This run uses the ASAP7 PDK with modified .lib files. The gates' delay, capacitance and power values were changed, so the results differ from those of the original ASAP7. The other PDK files (.lef, .gds, wire RC) are unchanged.

`config.mk`:
```
export PLATFORM = asap7
export DESIGN_NAME = fwd_hazard_tracker
export DESIGN_NICKNAME = d
export VERILOG_FILES = /design/src/rtl/fwd_hazard_tracker.sv
export SDC_FILE = /design/constraint.sdc
export NUM_CORES = 1
export LEC_CHECK = 0
export BUFFER_PORTS_ARGS = -buffer_cell BUFx4_ASAP7_75t_R
export CAP_MARGIN = 20
export CORE_MARGIN = 1.5
export CORE_UTILIZATION = 40
export CORNER = TC
export CTS_CLUSTER_DIAMETER = 25
export CTS_CLUSTER_SIZE = 16
export DETAILED_ROUTE_END_ITERATION = 8
export HOLD_SLACK_MARGIN = 12.0
export PLACE_DENSITY_LB_ADDON = 0.2
export SLEW_MARGIN = 15
export SYNTH_ARGS = -nofsm -noshare
export SYNTH_HDL_FRONTEND = slang
export SYNTH_SLANG_ARGS = --single-unit
export TC_NLDM_LIB_FILES = /design/modified/asap7sc7p5t_AO_RVT_TT_nldm_211120.lib /design/modified/asap7sc7p5t_INVBUF_RVT_TT_nldm_220122.lib /design/modified/asap7sc7p5t_OA_RVT_TT_nldm_211120.lib /design/modified/asap7sc7p5t_SIMPLE_RVT_TT_nldm_211120.lib /design/modified/asap7sc7p5t_SEQ_RVT_TT_nldm_220123.lib
```
`constraint.sdc`:
```
# times in ps, capacitances in fF
create_clock -name clk -period 295 [get_ports clk]
set_input_delay 59 -clock clk [delete_from_list [all_inputs] [get_ports clk]]
set_output_delay 59 -clock clk [all_outputs]
set_load 2 [all_outputs]
```
`src/rtl/fwd_hazard_tracker.sv`:
```
// Forwarding select and load-use stall generator for the decode stage.
// Latency: selects and stall are combinational; the scoreboard updates one edge after issue.
// Backpressure: stall holds IF/ID and PC and inserts a bubble; older tracker entries always advance.
//
// Ports:
//   clk, reset        - clock (rising edge) and asynchronous active-high reset
//   id_valid          - decode holds a real instruction
//   id_src            - packed source addresses, operand i at [i*REG_ADDR_W +: REG_ADDR_W]
//   id_src_used       - operand i is actually read
//   id_wr, id_dest    - decode instruction writes register id_dest
//   id_is_load        - decode instruction is a LOAD
//   flush             - kill the decode instruction
//   stall             - hold IF/ID and PC (combinational)
//   fwd_sel           - per-operand select, 0 = register file, k+1 = tracker stage k
//   stall_cnt         - saturating count of stall cycles
module fwd_hazard_tracker #(
  parameter int REG_ADDR_W = 5,
  parameter int NUM_SRC    = 2,
  parameter int FWD_DEPTH  = 3,
  parameter int LOAD_LAT   = 1,
  parameter int ZERO_REG   = 0,
  parameter int CNT_W      = 16,
  localparam int SEL_W     = $clog2(FWD_DEPTH + 1)
) (
  input  logic                          clk,
  input  logic                          reset,
  input  logic                          id_valid,
  input  logic [NUM_SRC*REG_ADDR_W-1:0] id_src,
  input  logic [NUM_SRC-1:0]            id_src_used,
  input  logic                          id_wr,
  input  logic [REG_ADDR_W-1:0]         id_dest,
  input  logic                          id_is_load,
  input  logic                          flush,
  output logic                          stall,
  output logic [NUM_SRC*SEL_W-1:0]      fwd_sel,
  output logic [CNT_W-1:0]              stall_cnt
);

  // One in-flight producer per stage past decode.
  typedef struct packed {
    logic                  v;
    logic                  wr;
    logic [REG_ADDR_W-1:0] dest;
    logic                  ld;
  } entry_t;

  localparam logic [REG_ADDR_W-1:0] ZERO_ADDR = REG_ADDR_W'(ZERO_REG);

  entry_t                  trk [FWD_DEPTH];
  entry_t                  entry_in;
  logic [REG_ADDR_W-1:0]   src [NUM_SRC];
  logic [SEL_W-1:0]        sel [NUM_SRC];
  logic [NUM_SRC-1:0]      found;
  logic [NUM_SRC-1:0]      not_ready;

  // Unpack the flat source-address bus.
  always_comb begin
    for (int i = 0; i < NUM_SRC; i++) begin
      src[i] = id_src[i*REG_ADDR_W +: REG_ADDR_W];
    end
  end

  // Scan stages from youngest to oldest; the first hit per operand decides it,
  // so older producers of the same register are shadowed by newer ones.
  always_comb begin
    found     = '0;
    not_ready = '0;
    for (int i = 0; i < NUM_SRC; i++) begin
      sel[i] = '0;
    end
    for (int i = 0; i < NUM_SRC; i++) begin
      for (int k = 0; k < FWD_DEPTH; k++) begin
        if (!found[i] && id_valid && id_src_used[i] && (src[i] != ZERO_ADDR) &&
            trk[k].v && trk[k].wr && (trk[k].dest == src[i])) begin
          found[i] = 1'b1;
          // Load data only exists from stage LOAD_LAT onwards.
          if (!trk[k].ld || (k >= LOAD_LAT)) begin
            sel[i] = SEL_W'(k + 1);
          end else begin
            not_ready[i] = 1'b1;
          end
        end
      end
    end
  end

  // Flush overrides stall: the killed instruction cannot wait on anything.
  assign stall = id_valid && !flush && (|not_ready);

  always_comb begin
    fwd_sel = '0;
    for (int i = 0; i < NUM_SRC; i++) begin
      fwd_sel[i*SEL_W +: SEL_W] = sel[i];
    end
  end

  // A stalled or flushed decode slot enters the tracker as a bubble.
  always_comb begin
    entry_in      = '0;
    entry_in.v    = id_valid && !flush && !stall;
    entry_in.wr   = id_wr;
    entry_in.dest = id_dest;
    entry_in.ld   = id_is_load;
  end

  // Shift register: every entry advances each edge, the oldest falls off.
  always_ff @(posedge clk or posedge reset) begin
    if (reset) begin
      for (int k = 0; k < FWD_DEPTH; k++) begin
        trk[k] <= '0;
      end
    end else begin
      for (int k = 1; k < FWD_DEPTH; k++) begin
        trk[k] <= trk[k-1];
      end
      trk[0] <= entry_in;
    end
  end

  // Saturating stall-cycle counter.
  always_ff @(posedge clk or posedge reset) begin
    if (reset) begin
      stall_cnt <= '0;
    end else if (stall && (stall_cnt != {CNT_W{1'b1}})) begin
      stall_cnt <= stall_cnt + 1'b1;
    end
  end

endmodule

```
`asap7_excerpts/config.mk`:
```
# Some lines of asap7/config.mk
# The design's config.mk overrides what is set with ?=.
export DONT_USE_CELLS          = *x1p*_ASAP7* *xp*_ASAP7*
export DONT_USE_CELLS          += SDF* ICG*
export IO_PLACER_H             ?= M4
export IO_PLACER_V             ?= M5
export MIN_ROUTING_LAYER       ?= M2
export MIN_CLK_ROUTING_LAYER   ?= M4
export MAX_ROUTING_LAYER       ?= M7
```
`asap7_excerpts/tech.lef`:
```
# Some lines of asap7/lef/asap7_tech_1x_201209.lef
LAYER M1
  TYPE ROUTING ;
  DIRECTION VERTICAL ;
  PITCH 0.036 ;
  WIDTH 0.018 ;
END M1
LAYER M2
  TYPE ROUTING ;
  DIRECTION HORIZONTAL ;
  WIDTH 0.018 ;
  PITCH 0.045 0.036 ;
END M2
LAYER M3
  TYPE ROUTING ;
  DIRECTION VERTICAL ;
  PITCH 0.036 ;
  WIDTH 0.018 ;
END M3
LAYER M4
  TYPE ROUTING ;
  DIRECTION HORIZONTAL ;
  PITCH 0.048 ;
  WIDTH 0.024 ;
END M4
LAYER M5
  TYPE ROUTING ;
  DIRECTION VERTICAL ;
  PITCH 0.048 ;
  WIDTH 0.024 ;
END M5
LAYER M6
  TYPE ROUTING ;
  DIRECTION HORIZONTAL ;
  PITCH 0.064 ;
  WIDTH 0.032 ;
END M6
LAYER M7
  TYPE ROUTING ;
  DIRECTION VERTICAL ;
  PITCH 0.064 ;
  WIDTH 0.032 ;
  TYPE ROUTING ;
  DIRECTION VERTICAL ;
END M7
# Some lines of asap7/lef/asap7sc7p5t_28_R_1x_220121a.lef
SITE asap7sc7p5t
  CLASS CORE ;
  SIZE 0.054 BY 0.270 ;
END asap7sc7p5t
```
`asap7_excerpts/setRC.tcl`:
```
# Some lines of asap7/setRC.tcl
# kohm/um and fF/um, for estimates until the routed wires are extracted.
set_layer_rc -layer M2 -resistance 4.62311E-02 -capacitance 1.84542E-01
set_layer_rc -layer M3 -resistance 3.63251E-02 -capacitance 1.53955E-01
set_layer_rc -layer M4 -resistance 2.03083E-02 -capacitance 1.89434E-01
set_layer_rc -layer M5 -resistance 1.93005E-02 -capacitance 1.71593E-01
set_layer_rc -layer M6 -resistance 1.18619E-02 -capacitance 1.76146E-01
set_layer_rc -layer M7 -resistance 1.25311E-02 -capacitance 1.47030E-01
set_wire_rc -signal -resistance 3.23151E-02 -capacitance 1.73323E-01
set_wire_rc -clock -resistance 5.13971E-02 -capacitance 1.44549E-01
```
`asap7_excerpts/modified/cells.lib`:
```
/* modified .lib: these are not the original PDK's values */
/* Excerpt of the modified library that the flow read. It holds, for a selection of cell families,
   the type with the most total area after synthesis (run 1). Some cells of the worst setup path
   after layout (run 1) are included. Delay tables are given for some arcs of that path, cut to the
   rows and columns near its slews and loads. Of an arc's conditions, only those that set its delay
   on the path are kept. The other tables are samples, cut to their first index points. All files
   have the units and conditions of the first. Everything else is left out. */
/* /design/modified/asap7sc7p5t_AO_RVT_TT_nldm_211120.lib (modified) */
library (asap7sc7p5t_AO_RVT_TT_nldm_211120) {
  delay_model : table_lookup;
  capacitive_load_unit (1,ff);
  leakage_power_unit : "1pW";
  time_unit : "1ps";
  voltage_unit : "1V";
  nom_voltage : 0.7;
  lu_table_template (delay_template_7x7_x1) {
    variable_1 : input_net_transition;
    variable_2 : total_output_net_capacitance;
  }
  cell (AO21x1_ASAP7_75t_R) {
    area : 0.08748;
    leakage_power () {
      value : 50.9599;
    }
    pin (Y) {
      direction : output;
      function : "(A1 * A2) + (B)";
      max_capacitance : 46.08;
      timing () {
        related_pin : "A2";
        timing_sense : positive_unate;
        timing_type : combinational;
        cell_rise (delay_template_7x7_x1) {
          index_1 ("5, 10, 20");
          index_2 ("0.72, 1.44, 2.88");
          values ( \
            "19.8285, 23.724, 30.8072", \
            "21.6285, 25.5161, 32.6039", \
            "25.0433, 28.9167, 36.0351" \
          );
        }
      }
    }
    pin (A1) {
      direction : input;
      capacitance : 0.66723;
    }
    pin (A2) {
      direction : input;
      capacitance : 0.684024;
    }
    pin (B) {
      direction : input;
      capacitance : 0.684884;
    }
  }
}
/* /design/modified/asap7sc7p5t_INVBUF_RVT_TT_nldm_220122.lib (modified) */
library (asap7sc7p5t_INVBUF_RVT_TT_nldm_211120) {
  lu_table_template (delay_template_7x7_x1) {
    variable_1 : input_net_transition;
    variable_2 : total_output_net_capacitance;
  }
  power_lut_template (power_template_7x7_x1) {
    variable_1 : input_transition_time;
    variable_2 : total_output_net_capacitance;
  }
  cell (BUFx4f_ASAP7_75t_R) {
    area : 0.11664;
    pin (Y) {
      direction : output;
      function : "A";
      max_capacitance : 184.32;
      timing () {
        related_pin : "A";
        timing_sense : positive_unate;
        timing_type : combinational;
        cell_rise (delay_template_7x7_x1) {
          index_1 ("5, 10, 20");
          index_2 ("2.88, 5.76");
          values ( \
            "18.7549, 22.4809", \
            "20.6803, 24.472", \
            "24.4491, 28.1949" \
          );
        }
      }
    }
    pin (A) {
      direction : input;
      capacitance : 1.18494;
    }
  }
  cell (BUFx6f_ASAP7_75t_R) {
    area : 0.1458;
    leakage_power () {
      value : 196.451;
    }
    pin (Y) {
      direction : output;
      function : "A";
      max_capacitance : 184.32;
    }
    pin (A) {
      direction : input;
      capacitance : 1.41939;
    }
  }
  cell (INVx1_ASAP7_75t_R) {
    area : 0.04374;
    leakage_power () {
      value : 19.4403;
    }
    pin (Y) {
      direction : output;
      function : "!A";
      max_capacitance : 46.08;
      timing () {
        related_pin : "A";
        timing_sense : negative_unate;
        timing_type : combinational;
        cell_rise (delay_template_7x7_x1) {
          index_1 ("5, 10");
          index_2 ("0.72, 1.44");
          values ( \
            "7.11436, 10.1365", \
            "8.96034, 11.9644" \
          );
        }
      }
      internal_power () {
        related_pin : "A";
        rise_power (power_template_7x7_x1) {
          index_1 ("5, 10, 20");
          index_2 ("0.72, 1.44");
          values ( \
            "0.195737, 0.200859", \
            "0.187142, 0.191973", \
            "0.184128, 0.187182" \
          );
        }
      }
    }
    pin (A) {
      direction : input;
      capacitance : 0.489743;
    }
  }
}
/* /design/modified/asap7sc7p5t_OA_RVT_TT_nldm_211120.lib (modified) */
library (asap7sc7p5t_OA_RVT_TT_nldm_211120) {
  lu_table_template (delay_template_7x7_x1) {
    variable_1 : input_net_transition;
    variable_2 : total_output_net_capacitance;
  }
  cell (OAI21x1_ASAP7_75t_R) {
    area : 0.11664;
    leakage_power () {
      value : 53.2323;
    }
    pin (Y) {
      direction : output;
      function : "(!A1 * !A2) + (!B)";
      max_capacitance : 46.08;
      timing () {
        related_pin : "A1";
        timing_sense : negative_unate;
        timing_type : combinational;
        cell_rise (delay_template_7x7_x1) {
          index_1 ("5, 10");
          index_2 ("0.72, 1.44, 2.88");
          values ( \
            "10.8482, 13.8405, 19.7791", \
            "12.441, 15.4634, 21.4394" \
          );
        }
      }
    }
    pin (A1) {
      direction : input;
      capacitance : 1.25701;
    }
    pin (A2) {
      direction : input;
      capacitance : 1.07632;
    }
    pin (B) {
      direction : input;
      capacitance : 1.41328;
    }
  }
}
/* /design/modified/asap7sc7p5t_SIMPLE_RVT_TT_nldm_211120.lib (modified) */
library (asap7sc7p5t_SIMPLE_RVT_TT_nldm_211120) {
  lu_table_template (delay_template_7x7_x1) {
    variable_1 : input_net_transition;
    variable_2 : total_output_net_capacitance;
  }
  power_lut_template (power_template_7x7_x1) {
    variable_1 : input_transition_time;
    variable_2 : total_output_net_capacitance;
  }
  cell (AND2x2_ASAP7_75t_R) {
    area : 0.08748;
    leakage_power () {
      value : 73.3951;
    }
    pin (Y) {
      direction : output;
      function : "(A * B)";
      max_capacitance : 92.16;
    }
    pin (A) {
      direction : input;
      capacitance : 0.517159;
    }
    pin (B) {
      direction : input;
      capacitance : 0.563165;
    }
  }
  cell (AND3x1_ASAP7_75t_R) {
    area : 0.08748;
    pin (Y) {
      direction : output;
      function : "(A * B * C)";
      max_capacitance : 46.08;
      timing () {
        related_pin : "B";
        timing_sense : positive_unate;
        timing_type : combinational;
        cell_rise (delay_template_7x7_x1) {
          index_1 ("10, 20, 40");
          index_2 ("0.72, 1.44");
          values ( \
            "29.4021, 33.9638", \
            "32.1615, 36.6971", \
            "36.9121, 41.6031" \
          );
        }
      }
    }
    pin (A) {
      direction : input;
      capacitance : 0.631038;
    }
    pin (B) {
      direction : input;
      capacitance : 0.591726;
    }
    pin (C) {
      direction : input;
      capacitance : 0.59095;
    }
  }
  cell (AND4x1_ASAP7_75t_R) {
    area : 0.10206;
    pin (Y) {
      direction : output;
      function : "(A * B * C * D)";
      max_capacitance : 46.08;
      timing () {
        related_pin : "D";
        timing_sense : positive_unate;
        timing_type : combinational;
        cell_rise (delay_template_7x7_x1) {
          index_1 ("5, 10");
          index_2 ("0.72, 1.44, 2.88");
          values ( \
            "36.0981, 41.1738, 49.6972", \
            "37.2062, 42.2814, 50.7982" \
          );
        }
      }
    }
    pin (A) {
      direction : input;
      capacitance : 0.636243;
    }
    pin (B) {
      direction : input;
      capacitance : 0.591197;
    }
    pin (C) {
      direction : input;
      capacitance : 0.587755;
    }
    pin (D) {
      direction : input;
      capacitance : 0.607524;
    }
  }
  cell (NAND2x1_ASAP7_75t_R) {
    area : 0.08748;
    leakage_power () {
      value : 45.6178;
    }
    pin (Y) {
      direction : output;
      function : "(!A) + (!B)";
      max_capacitance : 46.08;
      timing () {
        related_pin : "A";
        timing_sense : negative_unate;
        timing_type : combinational;
        cell_rise (delay_template_7x7_x1) {
          index_1 ("5, 10");
          index_2 ("0.72, 1.44, 2.88");
          values ( \
            "13.4902, 17.3437, 24.8596", \
            "15.7203, 19.7002, 27.1911" \
          );
        }
      }
    }
    pin (A) {
      direction : input;
      capacitance : 1.11891;
    }
    pin (B) {
      direction : input;
      capacitance : 1.11907;
    }
  }
  cell (NOR2x1_ASAP7_75t_R) {
    area : 0.08748;
    leakage_power () {
      value : 41.0314;
    }
    pin (Y) {
      direction : output;
      function : "(!A * !B)";
      max_capacitance : 46.08;
      timing () {
        related_pin : "A";
        timing_sense : negative_unate;
        timing_type : combinational;
        cell_rise (delay_template_7x7_x1) {
          index_1 ("5, 10");
          index_2 ("0.72, 1.44, 2.88");
          values ( \
            "13.1995, 17.1897, 25.0504", \
            "15.338, 19.3596, 27.2612" \
          );
        }
      }
    }
    pin (A) {
      direction : input;
      capacitance : 1.00136;
    }
    pin (B) {
      direction : input;
      capacitance : 1.01718;
    }
  }
  cell (OR4x1_ASAP7_75t_R) {
    area : 0.10206;
    leakage_power () {
      value : 37.3073;
    }
    pin (Y) {
      direction : output;
      function : "(A) + (B) + (C) + (D)";
      max_capacitance : 46.08;
      timing () {
        related_pin : "A";
        timing_sense : positive_unate;
        timing_type : combinational;
        cell_rise (delay_template_7x7_x1) {
          index_1 ("5, 10, 20");
          index_2 ("0.72, 1.44, 2.88");
          values ( \
            "14.1713, 17.3903, 23.5045", \
            "15.951, 19.1547, 25.2746", \
            "19.0116, 22.2173, 28.3451" \
          );
        }
      }
    }
    pin (A) {
      direction : input;
      capacitance : 0.482902;
    }
    pin (B) {
      direction : input;
      capacitance : 0.447003;
    }
    pin (C) {
      direction : input;
      capacitance : 0.443699;
    }
    pin (D) {
      direction : input;
      capacitance : 0.459458;
    }
  }
  cell (TIEHIx1_ASAP7_75t_R) {
    area : 0.04374;
    leakage_power () {
      value : 0.63132;
    }
    pin (H) {
      direction : output;
      function : "1";
    }
  }
  cell (XNOR2x2_ASAP7_75t_R) {
    area : 0.16038;
    leakage_power () {
      value : 96.9802;
    }
    pin (Y) {
      direction : output;
      function : "(A * B) + (!A * !B)";
      max_capacitance : 92.16;
      internal_power () {
        related_pin : "B";
        when : "!A";
        rise_power (power_template_7x7_x1) {
          index_1 ("5, 10");
          index_2 ("1.44, 2.88, 5.76");
          values ( \
            "0.959794, 0.975157, 0.990253", \
            "0.952035, 0.96676, 0.981303" \
          );
        }
      }
    }
    pin (A) {
      direction : input;
      capacitance : 1.00183;
    }
    pin (B) {
      direction : input;
      capacitance : 0.968558;
    }
  }
  cell (XOR2x2_ASAP7_75t_R) {
    area : 0.16038;
    pin (Y) {
      direction : output;
      function : "(A * !B) + (!A * B)";
      max_capacitance : 92.16;
      timing () {
        related_pin : "A";
        timing_sense : negative_unate;
        timing_type : combinational;
        when : "B";
        cell_rise (delay_template_7x7_x1) {
          index_1 ("20, 40, 80");
          index_2 ("1.44, 2.88");
          values ( \
            "32.6076, 35.9202", \
            "37.1672, 40.5129", \
            "43.7508, 47.0789" \
          );
        }
      }
    }
    pin (A) {
      direction : input;
      capacitance : 0.948462;
    }
    pin (B) {
      direction : input;
      capacitance : 1.00119;
    }
  }
}
/* /design/modified/asap7sc7p5t_SEQ_RVT_TT_nldm_220123.lib (modified) */
library (asap7sc7p5t_SEQ_RVT_TT_nldm_220123) {
  lu_table_template (delay_template_7x7) {
    variable_1 : input_net_transition;
    variable_2 : total_output_net_capacitance;
  }
  power_lut_template (passive_power_template_7x1) {
    variable_1 : input_transition_time;
  }
  cell (DFFASRHQNx1_ASAP7_75t_R) {
    area : 0.37908;
    leakage_power () {
      value : 106.765;
    }
    pin (QN) {
      direction : output;
      function : "IQN";
      max_capacitance : 46.08;
      timing () {
        related_pin : "CLK";
        timing_sense : non_unate;
        timing_type : rising_edge;
        cell_fall (delay_template_7x7) {
          index_1 ("20, 40");
          index_2 ("1.44, 2.88");
          values ( \
            "48.677, 55.6758", \
            "53.0391, 60.0399" \
          );
        }
      }
    }
    pin (CLK) {
      direction : input;
      capacitance : 0.439754;
      internal_power () {
        when : "(!D * !RESETN * !SETN * !QN)";
        rise_power (passive_power_template_7x1) {
          index_1 ("5, 10, 20");
          values ( \
            "0.363139, 0.359187, 0.35255" \
          );
        }
      }
    }
    pin (D) {
      direction : input;
      capacitance : 0.533595;
    }
    pin (RESETN) {
      direction : input;
      capacitance : 0.7028;
    }
    pin (SETN) {
      direction : input;
      capacitance : 1.02548;
    }
    ff (IQN,IQNN) {
      clear : "!SETN";
      clocked_on : "CLK";
      next_state : "!D";
      preset : "!RESETN";
    }
  }
}
```
# results with the modified .lib
Use of the excerpt's cells after synthesis (run 1)
{"cell_type": "DFFASRHQNx1", "n": 38, "area_um2": 14.405}
{"cell_type": "XNOR2x2", "n": 21, "area_um2": 3.368}
{"cell_type": "XOR2x2", "n": 19, "area_um2": 3.047}
{"cell_type": "INVx1", "n": 35, "area_um2": 1.531}
{"cell_type": "OR4x1", "n": 13, "area_um2": 1.327}
{"cell_type": "NOR2x1", "n": 6, "area_um2": 0.525}
{"cell_type": "AND2x2", "n": 5, "area_um2": 0.437}
{"cell_type": "AND3x1", "n": 4, "area_um2": 0.350}
{"cell_type": "NAND2x1", "n": 4, "area_um2": 0.350}
{"cell_type": "AO21x1", "n": 3, "area_um2": 0.262}
{"cell_type": "OAI21x1", "n": 2, "area_um2": 0.233}
{"cell_type": "BUFx6f", "n": 1, "area_um2": 0.146}
{"cell_type": "AND4x1", "n": 1, "area_um2": 0.102}
{"cell_type": "TIEHIx1", "n": 1, "area_um2": 0.044}
{"cell_type": "types not in the excerpt (17)", "n": 34, "area_um2": 3.937}
{"cell_type": "all cells", "n": 187, "area_um2": 30.064}

Worst setup path after layout (run 1), arc by arc
Loads are pin plus wire capacitance. Wire resistance can move a delay away from a plain table lookup.
{"block": "layout_launch", "path_kind": "register -> output", "launch_clk_at_ps": 61.8}
{"cell_type": "DFFASRHQNx1", "arc": "CLK->QN", "edge_in_out": "rise->fall", "input_wire_delay_ps": 0.0, "in_slew_ps": 39.0, "fanout": 2, "output_load_fF": 2.06, "arc_delay_ps": 55.7, "t_out_ps": 117.5}
{"cell_type": "XOR2x2", "arc": "A->Y", "edge_in_out": "fall->rise", "input_wire_delay_ps": 0.3, "in_slew_ps": 25.6, "fanout": 1, "output_load_fF": 0.67, "arc_delay_ps": 32.1, "t_out_ps": 149.9}
{"cell_type": "AND4x1", "arc": "D->Y", "edge_in_out": "rise->rise", "input_wire_delay_ps": 0.0, "in_slew_ps": 8.2, "fanout": 1, "output_load_fF": 0.76, "arc_delay_ps": 37.1, "t_out_ps": 187.1}
{"cell_type": "AND3x1", "arc": "C->Y", "edge_in_out": "rise->rise", "input_wire_delay_ps": 0.1, "in_slew_ps": 18.0, "fanout": 2, "output_load_fF": 1.32, "arc_delay_ps": 35.1, "t_out_ps": 222.2}
{"cell_type": "AND3x1", "arc": "B->Y", "edge_in_out": "rise->rise", "input_wire_delay_ps": 0.1, "in_slew_ps": 22.1, "fanout": 1, "output_load_fF": 0.84, "arc_delay_ps": 33.4, "t_out_ps": 255.7}
{"cell_type": "AO21x1", "arc": "A2->Y", "edge_in_out": "rise->rise", "input_wire_delay_ps": 0.1, "in_slew_ps": 16.8, "fanout": 1, "output_load_fF": 1.24, "arc_delay_ps": 26.7, "t_out_ps": 282.4}
{"cell_type": "BUFx4f", "arc": "A->Y", "edge_in_out": "rise->rise", "input_wire_delay_ps": 0.1, "in_slew_ps": 18.8, "fanout": 1, "output_load_fF": 2.17, "arc_delay_ps": 23.0, "t_out_ps": 305.5}
{"block": "layout_capture", "arrival_time_ps": 305.8, "t_required_ps": 236.0, "setup_slack_ps": -69.8}

# results with the modified .lib
==> key figures, run 1 <==
Cells and area
  – Non-filler cells, final: 374
  – Fraction of layout instances using a drive strength above 1: 46.15%
  – Post-layout net count: 334
  – Seq. cell area: approximately 14 sq um
  – Count of filler cells inserted in the layout: 405
  – Antenna diode count: 0
  – Commonest non-fill, non-tap cells in the layout: BUFx4_ASAP7_75t_R (38), DFFASRHQNx1_ASAP7_75t_R (38), TIEHIx1_ASAP7_75t_R (38)
  – Area growth, synth to finish: 39.09%
  – Multi-input logic area: roughly 14 sq um
  – Final instance area: approximately 42 sq um

Worst setup path
  – Number of stages on the worst setup path: 6
  – Kind of critical path: reg -> out
  – Arrival time reported for the critical path endpoint: 306 ps
  – Endpoint class of the critical path: primary output
  – CP most frequent cell: AND3x1_ASAP7_75t_R
  – Total buffers and inverters traversed by the critical path: 1
  – Crit-path slowest cell: DFFASRHQNx1_ASAP7_75t_R
  – Top delay family on crit path: simple AND/OR/NAND/NOR gates
  – Required arrival time at the worst endpoint: between 200 and 250 ps
  – Top fanout value on the critical path: 2
  – Worst setup SP type: register
  – Depth of the most critical reg-to-reg path: 8
  – Cells along the critical path: XOR2x2 -> AND4x1 -> AND3x1 -> AND3x1 -> AO21x1 -> BUFx4f
  – Critical path's largest stage delay: 56 ps

Routing
  – WL M2: about 230 um
  – Final routed wire length divided by cell count: around 1.5 um
  – DR WL M4: around 43 um
  – Detail Route Antenna Nets: 0
  – DRC violation count after routing: 0
  – Amount of wire on M3 after detailed routing: between 200 and 300 um
  – DR vias: between 2k and 2.5k
  – Total Routed Length: between 500 and 600 um
  – Initial DRC Count: 35
  – Post-detailed-route via-to-cell ratio: between 5 and 6
  – First-pass iteration count of the detailed router: 2

Placement
  – Post-placement cell area: between 40 and 50 sq um
  – Total half-perimeter wirelength after legalization and detailed placement: about 460 um
  – I/O Buffers: between 40 and 50
  – Place WS: -59.14 ps
  – Routability congestion estimate from global placement: around 0.53
  – Number of cells after detailed placement: 357

Power
  – Leak: approximately 15 nW
  – Power per Cell Area: 7364 mW/mm^2
  – P_int: between 0.0002 and 0.00025 W
  – Clock share of power: between 20% and 30%
  – Sequential share of power: 51.1%
  – Net switching component of the power: 0.00007259 W
  – Worst-case vdd ir drop: 2499 uV
  – Proportion of total power due to net switching: 23.57%
  – Combinational cell fraction of total power: 23.7%

STA
  – Slew @ Worst Pin: 79.11 ps
  – Max-slew violation count: 0
  – Relative slew margins: 75.28%
  – Part of the cycle the worst path needs: 123.6%
  – Final number of setup-violating endpoints: 21
  – Layout Skew: roughly 6.4 ps
  – Shortest period the worst path allows: roughly 360 ps
  – RSZ-0062 raised after global routing: true
  – Hold slack: 25.94 ps
  – Endpoints failing hold: 0
  – Max Clock Freq: 2.742 GHz
  – Crit path setup slack, layout: -69.76 ps

CTS
  – CTS Sinks: 38
  – TritonCTS clock tree: done
  – H-Tree Depth: 2
  – Root buf cell: BUFx2_ASAP7_75t_R
  – Clock transition at the register clock pins on the worst setup and hold paths after CTS: slightly below 40 ps
  – Total CTS buffers: 5
  – Clock insertion delay at the later pin of the skew report: just over 60 ps
  – Maximum buffer depth of the clock tree: 2

Logic synthesis
  – Total of warnings raised by yosys: 1
  – Area contributors post-synth: DFFASRHQNx1_ASAP7_75t_R (48%), XNOR2x2_ASAP7_75t_R (11%), XOR2x2_ASAP7_75t_R (10%)
  – Distinct cells, synth: 31
  – Share of the yosys chip area belonging to registers: roughly 48%
  – Gate count after technology mapping: between 150 and 200
  – Synth top area share: around 48%
  – Cell taking the most area after synthesis: DFFASRHQNx1_ASAP7_75t_R
  – Cell Area, Synth: 30.06 sq um
  – Number of flip-flops and latches in the synthesized netlist: 38
  – Avg Inst Size Synth: 0.1608 sq um

Floorplanning
  – IO Pins: 44
  – Area of the die: approximately 140 sq um
  – Starting Density: between 40% and 50%
  – Floorplan die height: about 12 um
  – Die width: ~12 um
  – Number of standard-cell rows in the floorplan: 31
  – Area of the core: between 70 and 80 sq um

Status
  – Status: finished with violations
  – Violations in the final reports: negative setup slack

Global route
  – Number of global-route vias before repair: 2013
  – GRT overflow: 0
  – Pin count of the biggest net entering global routing: 24
  – First-pass GRT wire length: approximately 950 um
  – GRT Resource Usage Total: approximately 5.4%

Job
  – Number of max-capacitance violations reported: 0

Min path
  – HP Class: in -> reg
  – Hold Path Stages: 2
cell families (layout without fill, tap and decap cells):
group	Yosys count	after routing	synth area share, %
buffers and inverters	38	126	6.014
AO/OA/AOI/OAI	11	11	3.977
other	1	38	0.1455
flip-flops	38	38	47.91
AND/OR/NAND/NOR	58	58	20.03
XOR/XNOR	41	41	21.92
synthesized netlist by cell type:
master	n
AND2x2_ASAP7_75t_R	5
AND2x4_ASAP7_75t_R	1
AND3x1_ASAP7_75t_R	4
AND4x1_ASAP7_75t_R	1
AND4x2_ASAP7_75t_R	2
AND5x1_ASAP7_75t_R	2
AO21x1_ASAP7_75t_R	3
AO21x2_ASAP7_75t_R	1
AOI21x1_ASAP7_75t_R	2
BUFx2_ASAP7_75t_R	1
BUFx6f_ASAP7_75t_R	1
DFFASRHQNx1_ASAP7_75t_R	38
INVx1_ASAP7_75t_R	35
INVx2_ASAP7_75t_R	1
NAND2x1_ASAP7_75t_R	4
NAND3x1_ASAP7_75t_R	2
NAND3x2_ASAP7_75t_R	1
NOR2x1_ASAP7_75t_R	6
NOR3x1_ASAP7_75t_R	1
OA211x2_ASAP7_75t_R	1
OA21x2_ASAP7_75t_R	1
OAI21x1_ASAP7_75t_R	2
OAI22x1_ASAP7_75t_R	1
OR2x2_ASAP7_75t_R	1
OR3x1_ASAP7_75t_R	10
OR4x1_ASAP7_75t_R	13
OR5x1_ASAP7_75t_R	5
TIEHIx1_ASAP7_75t_R	1
XNOR2x1_ASAP7_75t_R	1
XNOR2x2_ASAP7_75t_R	21
XOR2x2_ASAP7_75t_R	19
final timing paths:
kind / startpoint / to / slack, ps
max: trk[1] / fwd_sel[0] / -70
min: id_dest[0] / trk[17] / 26
max reg2reg: trk[19] / stall_cnt[2] / -42
min reg2reg: trk[15] / trk[7] / 37
max in group asynchronous: reset / trk[14] / 218
min in group asynchronous: reset / trk[3] / 43
through the flow:
stage	power, W	setup TNS, ps	util [%]
finish	0.0003079	-848.6	57.82
global route	0.0003173	-1037	57.82
CTS	0.0003102	-905.3	57.82
detailed placement	0.0002337	-1044	55.79
global placement	0.0002335	-1028	55.79
floorplan	0.0002078	-140.6	-
flip-flops by register name, indices dropped and copies added (netlist names):
signal,flops
trk,22
stall_cnt,16
area by class of cell:
class,count,share of cell area (%)
flip-flops and latches,38,34.45
tie cells,38,3.975
inverters,36,3.801
clock buffers,5,0.8717
well taps,62,4.324
repair buffers,82,19.14
clock inverters,3,0.4184
multi-input cells,110,33.02
power groups by stage:
stage / clock network (W) / registers, W / logic, W
after floorplan: 0 / 0.000162 / 0.0000454
after global placement: 0 / 0.000163 / 0.0000708
after detailed placement: 0 / 0.000163 / 0.0000710
after CTS: 0.0000795 / 0.000157 / 0.0000733
after global routing: 0.0000838 / 0.000158 / 0.0000758
final: 0.0000775 / 0.000157 / 0.0000731
metal layers:
layer	part of all wire [%]	up-vias	GRT usage, %
M1	-	813	-
M2	41	1118	12.19
M3	46	98	10.10
M4	7.6	26	1.998
M5	5.1	0	2.092
M6	0	0	0
M7	0	-	0
what timing repair did:
item,in CTS,in global routing
endpoints found under the hold margin,7,0
gates cloned,1,0
setup endpoints to repair,21,21
pin swaps,20,8
setup buffers,1,1
resized for setup,11,1
hold buffers,7,0
Note: power is estimated with default switching activity, not from simulation.
==> run 2, diff against run 1 <==
--- a/config.mk
+++ b/config.mk
@@ -5,13 +5,14 @@
 export SDC_FILE = /design/constraint.sdc
 export NUM_CORES = 1
 export LEC_CHECK = 0
+export ABC_AREA = 1
 export BUFFER_PORTS_ARGS = -buffer_cell BUFx4_ASAP7_75t_R
 export CAP_MARGIN = 20
 export CORE_MARGIN = 1.5
 export CORE_UTILIZATION = 40
 export CORNER = TC
 export CTS_CLUSTER_DIAMETER = 25
-export CTS_CLUSTER_SIZE = 16
+export CTS_CLUSTER_SIZE = 30
 export DETAILED_ROUTE_END_ITERATION = 8
 export HOLD_SLACK_MARGIN = 12.0
 export PLACE_DENSITY_LB_ADDON = 0.2
# results with the modified .lib
==> run 2 against run 1 <==
First-iteration DRC count is 74% higher. Clock power is 15% higher. Setup slack worse by 41 ps. Critical path depth up 2. Cell count up 20%. Die area increased by 10%. Sequential power down 4%. Clock skew grew 0.57 ps. The run still ends with negative setup slack unresolved. Sequential share of layout area fell by 4.3 points.
==> key figures, run 2 <==
Placement
  – Place WS: -63.39 ps
  – Total half-perimeter wirelength after legalization and detailed placement: ~590 um
  – I/O Buffers: 43
  – Routability congestion estimate from global placement: ~0.57

Routing
  – DR vias: between 2k and 3k
  – Top routing layer in use: M5
  – First-pass iteration count of the detailed router: 2
  – Total Routed Length: 722 um
  – DRC violation count after routing: 0
  – Post-detailed-route via-to-cell ratio: just under 6
  – DR WL M4: about 47 um
  – Amount of wire on M3 after detailed routing: between 300 and 400 um
  – Final routed wire length divided by cell count: approximately 1.6 um
  – Detail Route Antenna Nets: 0
  – Initial DRC Count: between 60 and 70
  – WL M2: approximately 290 um

STA
  – RSZ-0062 raised after global routing: true
  – Endpoints failing hold: 0
  – Final number of setup-violating endpoints: 22
  – Max Clock Freq: 2.467 GHz
  – Max-slew violation count: 0
  – Crit path setup slack, layout: -110.4 ps
  – Part of the cycle the worst path needs: 137.4%
  – Shortest period the worst path allows: 405.4 ps
  – Layout Skew: 7.003 ps
  – Hold slack: between 20 and 25 ps
  – Total negative slack for setup checks: -1551 ps
  – Slew @ Worst Pin: ~130 ps
  – Relative slew margins: 58.85%

Status
  – Violations in the final reports: negative setup slack
  – Status: finished with violations

Logic synthesis
  – Dominant synthesized flop cell: DFFASRHQNx1_ASAP7_75t_R
  – Distinct cells, synth: 29
  – Number of flip-flops and latches in the synthesized netlist: 38
  – Most frequent cells after synthesis: INVx1_ASAP7_75t_R (44), DFFASRHQNx1_ASAP7_75t_R (38), OAI21x1_ASAP7_75t_R (37)
  – Total of warnings raised by yosys: 1
  – FFs w/ async S/R, synth: between 90% and 100%
  – Avg Inst Size Synth: around 0.14 sq um
  – Share of the yosys chip area belonging to registers: between 40% and 50%
  – Area contributors post-synth: DFFASRHQNx1_ASAP7_75t_R (42%), OAI21x1_ASAP7_75t_R (13%), XOR2x2_ASAP7_75t_R (6.1%)
  – Cell taking the most area after synthesis: DFFASRHQNx1_ASAP7_75t_R
  – Synth top area share: between 40 and 50%
  – Most common cell in the netlist: INVx1_ASAP7_75t_R
  – Cell Area, Synth: 34.26 sq um
  – Gate count after technology mapping: ~240

Cells and area
  – Area growth, synth to finish: 39.57%
  – Register with the most flip-flops: trk
  – Post-layout net count: about 400
  – Max FFs per register: 22
  – Commonest non-fill, non-tap cells in the layout: BUFx3_ASAP7_75t_R (45), INVx1_ASAP7_75t_R (42), BUFx4_ASAP7_75t_R (38), DFFASRHQNx1_ASAP7_75t_R (38), TIEHIx1_ASAP7_75t_R (38)
  – Fraction of layout instances using a drive strength above 1: roughly two fifths
  – Registers with the highest flip-flop counts: trk x22, stall_cnt x16
  – Leading cell type in the layout, fill and taps excluded: BUFx3_ASAP7_75t_R
  – Antenna diode count: 0

Worst setup path
  – Number of stages on the worst setup path: 8
  – CP most frequent cell: OR3x1_ASAP7_75t_R
  – Worst setup SP type: register
  – Required arrival time at the worst endpoint: 236 ps
  – Critical path's largest stage delay: around 65 ps
  – Top delay family on crit path: simple AND/OR/NAND/NOR gates
  – Total buffers and inverters traversed by the critical path: 2
  – Kind of critical path: reg -> out
  – Endpoint class of the critical path: primary output
  – Crit-path slowest cell: DFFASRHQNx1_ASAP7_75t_R
  – Depth of the most critical reg-to-reg path: 11
  – Top fanout value on the critical path: 4
  – Arrival time reported for the critical path endpoint: approximately 350 ps
  – Cells along the critical path: AND2x2 -> OR3x1 -> OR4x1 -> INVx2 -> OR2x2 -> OR3x1 -> OAI21x1 -> BUFx4f

Floorplanning
  – Starting Density: a little over two fifths
  – Die width: between 10 and 15 um
  – Number of standard-cell rows in the floorplan: 33
  – Floorplan die height: roughly 12 um
  – Area of the die: between 150 and 200 sq um
  – Area of the core: 82.27 sq um
  – IO Pins: 44

CTS
  – CTS Sinks: 38
  – H-Tree Depth: 2
  – Root buf cell: BUFx2_ASAP7_75t_R
  – Clock transition at the register clock pins on the worst setup and hold paths after CTS: 42 ps
  – Total CTS buffers: 5
  – TritonCTS clock tree: done
  – Maximum buffer depth of the clock tree: 2
  – Clock insertion delay at the later pin of the skew report: 64 ps

Global route
  – GRT Resource Usage Total: between 5 and 6%
  – Pin count of the biggest net entering global routing: 39
  – First-pass GRT wire length: around 1200 um
  – Number of global-route vias before repair: around 2.5k
  – GRT overflow: 0

Min path
  – Hold Path Stages: 2
  – HP Class: in -> reg

Job
  – Number of max-capacitance violations reported: 0

Power
  – Power per Cell Area: ~6400 mW/mm^2
  – Leak: around 18 nW
  – Worst-case vdd ir drop: 2880 uV
-- run 2: changes by cell type in the layout (fill, tap and decap cells not counted), sizes merged, moves of 10 or more --
cell   delta
OAI21    +35
NOR2     +10
INV      +11
NAND2    +13
BUF      +17
XNOR2    -19
-- run 2: cell families after synthesis --
family	Yosys count	synth area share [%]
compound gates	65	22.64
simple gates	72	20.13
buf+inv	52	7.574
flops	38	42.04
xor+xnor	16	7.489
other cells	1	0.1277
-- run 2: worst paths after layout --
check / startpoint / endpoint / slack [ps]
worst min register to register: trk[23] / trk[15] / 35
worst max-delay path: trk[20] / fwd_sel[1] / -110
max in group asynchronous: reset / stall_cnt[5] / 206
worst min-delay path: id_dest[0] / trk[17] / 24
min in group asynchronous: reset / trk[21] / 52
worst max register to register: trk[18] / stall_cnt[4] / -68
-- run 2: per-stage QoR --
stage               cell area [sq um]  utilization, %  std cells  total power (W)
floorplan                       36.35               -        281        0.0001938
global placement                45.78           55.64        428        0.0002206
detailed placement              45.78           55.64        428        0.0002209
CTS                             47.44           57.66        446        0.0003084
global route                    47.82           58.13        449        0.0003178
finish                          47.82           58.13        449        0.0003083
-- run 2: repair_timing --
| item | in CTS | in global routing |
|---|---|---|
| pin swaps | 13 | 10 |
| endpoints found under the hold margin | 7 | 0 |
| cloned | 1 | 0 |
| gates resized for setup | 10 | 1 |
| hold buffers | 7 | 0 |
| endpoints found under the setup margin | 21 | 22 |
| setup buffers | 2 | 3 |
-- run 2: routing by layer --
| metal | vias up | GRT usage (%) |
|---|---|---|
| M4 | 35 | 1.809 |
| M2 | 1437 | 13.26 |
| M6 | 0 | 0 |
| M5 | 0 | 2.026 |
| M1 | 1039 | - |
| M3 | 112 | 12.04 |
| M7 | - | 0 |
-- run 2: cell type report --
cell class / instances / area, sq um
clock buffer: 5 / 0.3645
timing repair buffer: 99 / 9.521
tie: 38 / 1.662
tap: 66 / 1.925
multi-input combinational: 153 / 17.51
inverter: 47 / 2.143
sequential: 38 / 14.41
fill: 454 / 34.45
clock inverter: 3 / 0.2916
-- run 2: report_power, final --
part	total [W]	internal (W)	switching [W]
sequential	0.000151	0.000146	0.00000532
clock	0.0000888	0.0000351	0.0000537
combinational	0.0000683	0.0000418	0.0000265
total	0.000308	0.000223	0.0000856
